==> config.mk <==
export PLATFORM = ihp-sg13g2
export DESIGN_NAME = cpu6_mmu_bus
export DESIGN_NICKNAME = d
export VERILOG_FILES = /design/src/rtl/cpu6_pkg.sv /design/src/rtl/cpu6_page_ram.sv /design/src/rtl/cpu6_mmu_bus.sv
export SDC_FILE = /design/constraint.sdc
export NUM_CORES = 2
export LEC_CHECK = 0
export BUFFER_PORTS_ARGS = -buffer_cell sg13g2_buf_2
export CAP_MARGIN = 10
export CORE_MARGIN = 22
export CORE_UTILIZATION = 38
export DETAILED_ROUTE_END_ITERATION = 8
export PLACE_DENSITY_LB_ADDON = 0.12
export SKIP_LAST_GASP = 1
export SYNTH_ARGS = -nofsm -noshare
export SYNTH_HDL_FRONTEND = slang
export SYNTH_SLANG_ARGS = --single-unit
==> constraint.sdc <==
create_clock -name clock -period 2.2 [get_ports clock]
set_input_delay 0.11 -clock clock [delete_from_list [all_inputs] [get_ports clock]]
set_output_delay 0.11 -clock clock [all_outputs]
set_load 0.02 [all_outputs]
==> src/rtl/cpu6_pkg.sv <==
`default_nettype none
// ============================================================================
//  Module      : cpu6_pkg
//  Description : Shared types and constants for the CPU6 MMU / bus-cycle unit:
//                state encoding, address split, page-table entry layout and
//                the power-up image of the page table.
//  Revision    : 1.0 - initial release
// ============================================================================
package cpu6_pkg;

  // Bus-cycle sequencer states
  typedef enum logic [1:0] {
    ST_IDLE   = 2'd0,
    ST_XLATE  = 2'd1,
    ST_ACCESS = 2'd2,
    ST_DONE   = 2'd3
  } state_t;

  // Logical address split: upper bits select the page, lower bits pass through
  localparam int PAGE_SHIFT = 11;
  localparam int LOGICAL_AW = 16;

  // Page table geometry and entry layout
  localparam int PT_ENTRIES    = 256;
  localparam int PT_INDEX_W    = 8;
  localparam int PTE_W         = 8;
  localparam int PTE_FRAME_LSB = 0;
  localparam int PTE_WP_BIT    = 7;

  // Power-up table: entry n holds n[4:0], an identity map of the low 64 KB
  // repeated in every map set, write-protect clear.
  function automatic logic [PT_ENTRIES*PTE_W-1:0] pt_init_image();
    logic [PT_ENTRIES*PTE_W-1:0] img;
    img = '0;
    for (int n = 0; n < PT_ENTRIES; n++) begin
      img[n*PTE_W +: PTE_W] = {3'b000, 5'(n)};
    end
    return img;
  endfunction

  localparam logic [PT_ENTRIES*PTE_W-1:0] PT_INIT = pt_init_image();

endpackage
`default_nettype wire

==> src/rtl/cpu6_page_ram.sv <==
`default_nettype none
// ============================================================================
//  Module      : cpu6_page_ram
//  Description : 256 x 8 page-table RAM, one write port and one registered
//                read port. A read and write to the same entry on the same
//                edge returns the old contents. Contents survive reset and
//                power up as the identity image from cpu6_pkg.
//  Revision    : 1.0 - initial release
// ============================================================================
module cpu6_page_ram
  import cpu6_pkg::*;
(
  input  logic                  clk,
  input  logic                  i_we,
  input  logic [PT_INDEX_W-1:0] i_waddr,
  input  logic [PTE_W-1:0]      i_wdata,
  input  logic                  i_re,
  input  logic [PT_INDEX_W-1:0] i_raddr,
  output logic [PTE_W-1:0]      o_rdata
);

  // Flat storage so the power-up image can be given as a single constant
  logic [PT_ENTRIES*PTE_W-1:0] r_mem = PT_INIT;
  logic [PTE_W-1:0]            r_rdata;

  // Write and registered read share one edge; non-blocking update gives read-old
  always_ff @(posedge clk) begin
    if (i_we) begin
      r_mem[{i_waddr, 3'b000} +: PTE_W] <= i_wdata;
    end
    if (i_re) begin
      r_rdata <= r_mem[{i_raddr, 3'b000} +: PTE_W];
    end
  end

  assign o_rdata = r_rdata;

endmodule
`default_nettype wire

==> src/rtl/cpu6_mmu_bus.sv <==
`default_nettype none
// ============================================================================
//  Module      : cpu6_mmu_bus
//  Description : Translates one 16-bit logical request at a time through the
//                page table into a FRAME_BITS+11 bit physical address and runs
//                a memory bus cycle with WAIT_STATES extra cycles plus
//                mem_wait stretch. Returns a one-cycle response pulse.
//                Optional feature macro: CPU6_MMU_WP_EN (entry bit 7 acts as
//                write-protect; protected writes fault without a bus cycle).
//  Revision    : 1.0 - initial release
// ============================================================================
module cpu6_mmu_bus #(
  parameter int WAIT_STATES = 2,
  parameter int FRAME_BITS  = 7
) (
  input  logic                  clock,
  input  logic                  reset,
  input  logic                  req_valid,
  output logic                  req_ready,
  input  logic                  req_write,
  input  logic [15:0]           req_addr,
  input  logic [7:0]            req_wdata,
  output logic                  rsp_valid,
  output logic [7:0]            rsp_rdata,
  output logic                  rsp_fault,
  input  logic [2:0]            pt_base,
  input  logic                  pt_we,
  input  logic [7:0]            pt_index,
  input  logic [7:0]            pt_data,
  output logic [FRAME_BITS+10:0] mem_addr,
  output logic                  mem_rd,
  output logic                  mem_wr,
  output logic [7:0]            mem_wdata,
  input  logic [7:0]            mem_rdata,
  input  logic                  mem_wait
);
  import cpu6_pkg::*;

  state_t                    r_state;
  logic                      r_ready;
  logic                      r_write;
  logic [PAGE_SHIFT-1:0]     r_off;
  logic [3:0]                r_cnt;
  logic [FRAME_BITS+10:0]    r_mem_addr;
  logic                      r_mem_rd;
  logic                      r_mem_wr;
  logic [7:0]                r_mem_wdata;
  logic                      r_rsp_valid;
  logic [7:0]                r_rsp_rdata;
  logic                      r_rsp_fault;

  logic                      w_hs;
  logic [PT_INDEX_W-1:0]     w_pt_rd_idx;
  logic [PTE_W-1:0]          w_entry;
  logic [FRAME_BITS-1:0]     w_frame;
  logic                      w_wp_fault;

  // The entry is fetched on the handshake edge, so it is ready throughout
  // XLATE and a table write landing during XLATE cannot affect this request.
  assign w_hs        = (r_state == ST_IDLE) && req_valid;
  assign w_pt_rd_idx = {pt_base, req_addr[LOGICAL_AW-1:PAGE_SHIFT]};
  assign w_frame     = w_entry[PTE_FRAME_LSB +: FRAME_BITS];

  cpu6_page_ram u_page_ram (
    .clk     (clock),
    .i_we    (pt_we),
    .i_waddr (pt_index),
    .i_wdata (pt_data),
    .i_re    (w_hs),
    .i_raddr (w_pt_rd_idx),
    .o_rdata (w_entry)
  );

`ifdef CPU6_MMU_WP_EN
  assign w_wp_fault = r_write & w_entry[PTE_WP_BIT];
`else
  // Bit 7 is stored in the table but carries no meaning in this build
  logic w_unused_wp;
  assign w_unused_wp = w_entry[PTE_WP_BIT];
  assign w_wp_fault  = 1'b0;
`endif

  // Request sequencer: IDLE -> XLATE -> ACCESS (timed) -> DONE -> IDLE
  always_ff @(posedge clock) begin
    if (reset) begin
      r_state     <= ST_IDLE;
      r_ready     <= 1'b1;
      r_write     <= 1'b0;
      r_off       <= '0;
      r_cnt       <= 4'd0;
      r_mem_addr  <= '0;
      r_mem_rd    <= 1'b0;
      r_mem_wr    <= 1'b0;
      r_mem_wdata <= 8'h00;
      r_rsp_valid <= 1'b0;
      r_rsp_rdata <= 8'h00;
      r_rsp_fault <= 1'b0;
    end else begin
      case (r_state)
        ST_IDLE: begin
          if (req_valid) begin
            r_write     <= req_write;
            r_off       <= req_addr[PAGE_SHIFT-1:0];
            r_mem_wdata <= req_wdata;
            r_ready     <= 1'b0;
            r_state     <= ST_XLATE;
          end
        end
        ST_XLATE: begin
          if (w_wp_fault) begin
            r_rsp_valid <= 1'b1;
            r_rsp_fault <= 1'b1;
            r_rsp_rdata <= 8'hFF;
            r_state     <= ST_DONE;
          end else begin
            r_mem_addr  <= {w_frame, r_off};
            r_mem_rd    <= ~r_write;
            r_mem_wr    <= r_write;
            r_cnt       <= 4'(WAIT_STATES);
            r_state     <= ST_ACCESS;
          end
        end
        ST_ACCESS: begin
          // mem_wait only matters once the programmed wait states are spent
          if (r_cnt == 4'd0) begin
            if (!mem_wait) begin
              r_mem_rd    <= 1'b0;
              r_mem_wr    <= 1'b0;
              r_rsp_valid <= 1'b1;
              r_rsp_rdata <= r_write ? 8'h00 : mem_rdata;
              r_state     <= ST_DONE;
            end
          end else begin
            r_cnt <= r_cnt - 4'd1;
          end
        end
        ST_DONE: begin
          r_rsp_valid <= 1'b0;
          r_rsp_fault <= 1'b0;
          r_ready     <= 1'b1;
          r_state     <= ST_IDLE;
        end
        default: begin
          r_ready <= 1'b1;
          r_state <= ST_IDLE;
        end
      endcase
    end
  end

  assign req_ready = r_ready;
  assign rsp_valid = r_rsp_valid;
  assign rsp_rdata = r_rsp_rdata;
  assign rsp_fault = r_rsp_fault;
  assign mem_addr  = r_mem_addr;
  assign mem_rd    = r_mem_rd;
  assign mem_wr    = r_mem_wr;
  assign mem_wdata = r_mem_wdata;

endmodule
`default_nettype wire

==> impl_metrics.csv <==
group,metric,value,unit
status,violations,"fanout limit, setup timing",
cts,cts_buffers,313,
grt,grt-ovfl-total,0,
critical_path,r2r_cells,7,
sta,setup_violations,1,
sta,skew,0.0157,ns
sta,hold_ws,0.158,ns
pwr,vdd_ir_drop_max,0.0181,V
synthesis,post-synth-top-count-cell,"dfrbpq_1",
sta,tns,-0.00146,ns
pwr,power_density,426,mW/mm2
floorplan,core,0.430,mm2
cells_and_area,ff_latch_area,0.0909,mm2
cts,clkTransAtPathRegs,0.02,ns
cts,clk_latency,0.47,ns
placed_design,io_buffers,93,
synthesis,synth_common_cells,"dfrbpq_1 (1,855), nand2_1 (1,525), o21ai_1 (1,476)",
floorplan,pin_count,96,
critical_path,r2r_slack,0.25,ns
floorplan,rows,173,
synthesis,yosysTopAreaCell,"dfrbpq_1",
pwr,p_leak,15500,nW
synthesis,synthFlopType,"dfrbpq_1",
cells_and_area,drive_gt1_share,13.1,%
floorplan,taps,0,
sta,slew_viol_final,0,
sta,max_slew.worst_pin.slew,0.877,ns
cts,cts_max_path_buffers,4,
critical_path,crit_fanout,8,
critical_path,cp_slowest_cell,"xnor2_1",
sta,rsz0062_at_grt,"no",
critical_path,crit_chain,"dlygate4sd3_1 -> buf_2 -> nor3_2 -> xnor2_1 -> buf_4 -> buf_1 -> nand3_1 -> buf_4 -> nand2b_1 -> buf_4 -> buf_8 -> nand2_1 -> o21ai_1",
grt,grt_pass1_vias,70223,
sta,max_freq,0.454,GHz
floorplan,die-area,0.492,mm2
placed_design,place.gp.congestion,0.546,
synthesis,syn-mean-instance-area,20.6,um2
detailed_routing,wire_per_inst,43.4,um
cells_and_area,multiInputGateArea,0.0617,mm2
critical_path,reg2reg_from,"r_cnt[1]",
detailed_routing,route.metal4.wl,18.3,mm
grt,metal2_usage,27.6,%
cells_and_area,n_antenna_cell,0,
sta,post-route-min-period,2.20,ns
placed_design,dp_hpwl,383,mm
hold_path,worst_hold_path_type,"in -> reg",
detailed_routing,vias_per_cell,6.19,
placed_design,place_area,0.188,mm2
detailed_routing,drt-pass1-iter-count,5,
cells_and_area,syn2layout_area_growth,24.4,%
critical_path,cp-end-kind,"flop",
critical_path,cp_common_cell,"buf_4",
cts,cts_tree,"built",
floorplan,die_x,701,um
synthesis,synth_seq_cells,1855,
critical_path,startpoint,"pt_index[5]",
grt,grt_pass1_wl,656,mm
synthesis,synthCells,7952,
cells_and_area,postLayoutCoreUtil,47.5,%
cells_and_area,nets,11109,
detailed_routing,vias,68594,
cells_and_area,design_area,0.204,mm2
status,status,"complete, but fails checks",
synthesis,ys_types,39,
detailed_routing,metal3WireLength,230,mm
critical_path,reg2reg_to,"rsp_rdata[6]",
critical_path,cp_data_arrival_time,2.54,ns
critical_path,critical_path.endpoint,"u_page_ram.r_mem[650]",
floorplan,die_y,701,um
grt,grt_use_total,12.3,%
synthesis,yosys_warnings,1,
sta,final.setup.worst_slack,-0.00146,ns
detailed_routing,drc,0,
sta,maxSlewHeadroom,65.0,%
grt,grt_util_metal4,0.538,%
critical_path,start_kind,"input pin",
detailed_routing,drt-initial-drc-count,4275,
cts,cts_setup_buffers,0,
detailed_routing,finalWirelength,481,mm
critical_path,cp.required,2.54,ns
grt,grt_antenna_before_repair,7,
cts,cts_max_level,6,
cts,clock_sinks,1855,
synthesis,syn_area,0.164,mm2
sta,hold_viol,0,
sta,period_share,100,%
synthesis,synth.yosys.seq_area_share,55.3,%
critical_path,cpPeakStageDelay,0.47,ns
grt,grt_max_degree,17,
synthesis,netlist.area_leader.share,55.3,%
cells_and_area,fillers,24212,
detailed_routing,antenna_left,0,
cts,cts_root_buf,"buf_16",
detailed_routing,metal2_length,232,mm
grt,grt_util_metal3,21.4,%
critical_path,crit_type,"in -> reg",
floorplan,initial_core_util,38.2,%
grt,busiest_layer,"Metal2",
sta,drv_fanout,1,
synthesis,synthTopCellsByArea,"dfrbpq_1 (55%), mux4_1 (10%), o21ai_1 (8.2%), nand2_1 (6.7%), mux2_1 (6.0%)",
run,maxCapViolCount,0,
cts,cts_resized,0,
per-stage QoR:
step	std cells	setup WS (ns)	total power, mW
after global placement	10668	-0.238	53.5
after floorplan	9806	0.513	51.4
final	11075	-0.00146	87.0
after CTS	11075	0.251	86.9
after detailed placement	10668	-0.240	53.6
after global routing	11075	0.0816	88.7
report_power, final:
part / internal [mW] / total, mW / switching [mW]
sequential: 47.5 / 48.1 / 0.513
clock: 22.3 / 33.6 / 11.3
combinational: 2.31 / 5.37 / 3.06
total: 72.1 / 87.0 / 14.8
cell families (layout without fill, tap and decap cells):
family / after synthesis / after routing / share of synthesized area [%]
simple gates: 2408 / 2408 / 11.6
flops: 1855 / 1855 / 55.3
compound gates: 1696 / 1696 / 9.64
buf+inv: 998 / 2267 / 7.08
mux: 988 / 988 / 16.3
xor+xnor: 5 / 5 / 0.0442
other cells: 2 / 1856 / 0.00884
state kept, by name, indices dropped and copies added (netlist names):
name,cells
u_page_ram.r_mem,1792
mem_addr,18
r_off,11
mem_wdata,8
rsp_rdata,8
u_page_ram.o_rdata,7
r_cnt,4
r_state,2
mem_rd,1
mem_wr,1
r_write,1
req_ready,1
rsp_valid,1
cell type report:
type / instances / area share [%]
clock buffers: 337 / 7.48
clock inverters: 1 / 0.00266
inverters: 32 / 0.0879
multi-input cells: 5097 / 30.2
flip-flops and latches: 1855 / 44.5
tie cells: 1856 / 6.59
repair buffers: 1897 / 11.1
critical path: cells and delay by family:
kind / cells / cell delay (ns)
compound gates: 1 / 0.04
simple gates: 4 / 0.52
xor+xnor: 1 / 0.47
buf+inv: 7 / 1.38
how the worst min path moves through the flow:
stage / startpoint / endpoint / cells past startpoint
2_1_floorplan: req_wdata[0] / mem_wdata[0] / 2
3_3_place_gp: u_page_ram.r_mem[817] / u_page_ram.r_mem[817] / 2
3_5_place_dp: u_page_ram.r_mem[625] / u_page_ram.r_mem[625] / 2
4_1_cts: pt_data[2] / u_page_ram.r_mem[2018] / 3
5_1_grt: pt_data[2] / u_page_ram.r_mem[2018] / 3
6_report: pt_data[2] / u_page_ram.r_mem[1258] / 4
layout by cell type (no fill, tap or decap), types with 5 or more instances in the layout:
cell type,netlist,routed
nand2b_1,223,223
dfrbpq_1,1855,1855
mux4_1,441,441
nand2_1,1525,1525
mux2_1,547,547
a22oi_1,59,59
buf_1,223,747
nor4_2,5,5
nand4_1,39,39
inv_1,31,32
buf_16,9,351
and2_1,40,40
and3_1,5,5
a21o_1,24,24
buf_8,81,285
nor3_1,63,63
a221oi_1,45,45
nor2b_1,28,28
buf_2,362,457
buf_4,291,325
tiehi,1,1855
nor4_1,33,33
nor2_1,179,179
dlygate4sd3_1,0,69
or2_1,130,130
a21oi_1,92,92
o21ai_1,1476,1476
nor2_2,10,10
nand3_1,110,110
routing by layer:
metal	up-vias	part of all wire, %
Metal1	33987	-
Metal3	1734	48
Metal2	32816	48
Metal4	57	3.8
Metal5	-	0.16
what timing repair did:
item | in CTS | in global routing
endpoints found under the setup margin | 0 | 0
endpoints found under the hold margin | 75 | 0
hold buffers | 69 | 0
(Power assumes the default switching activity.)
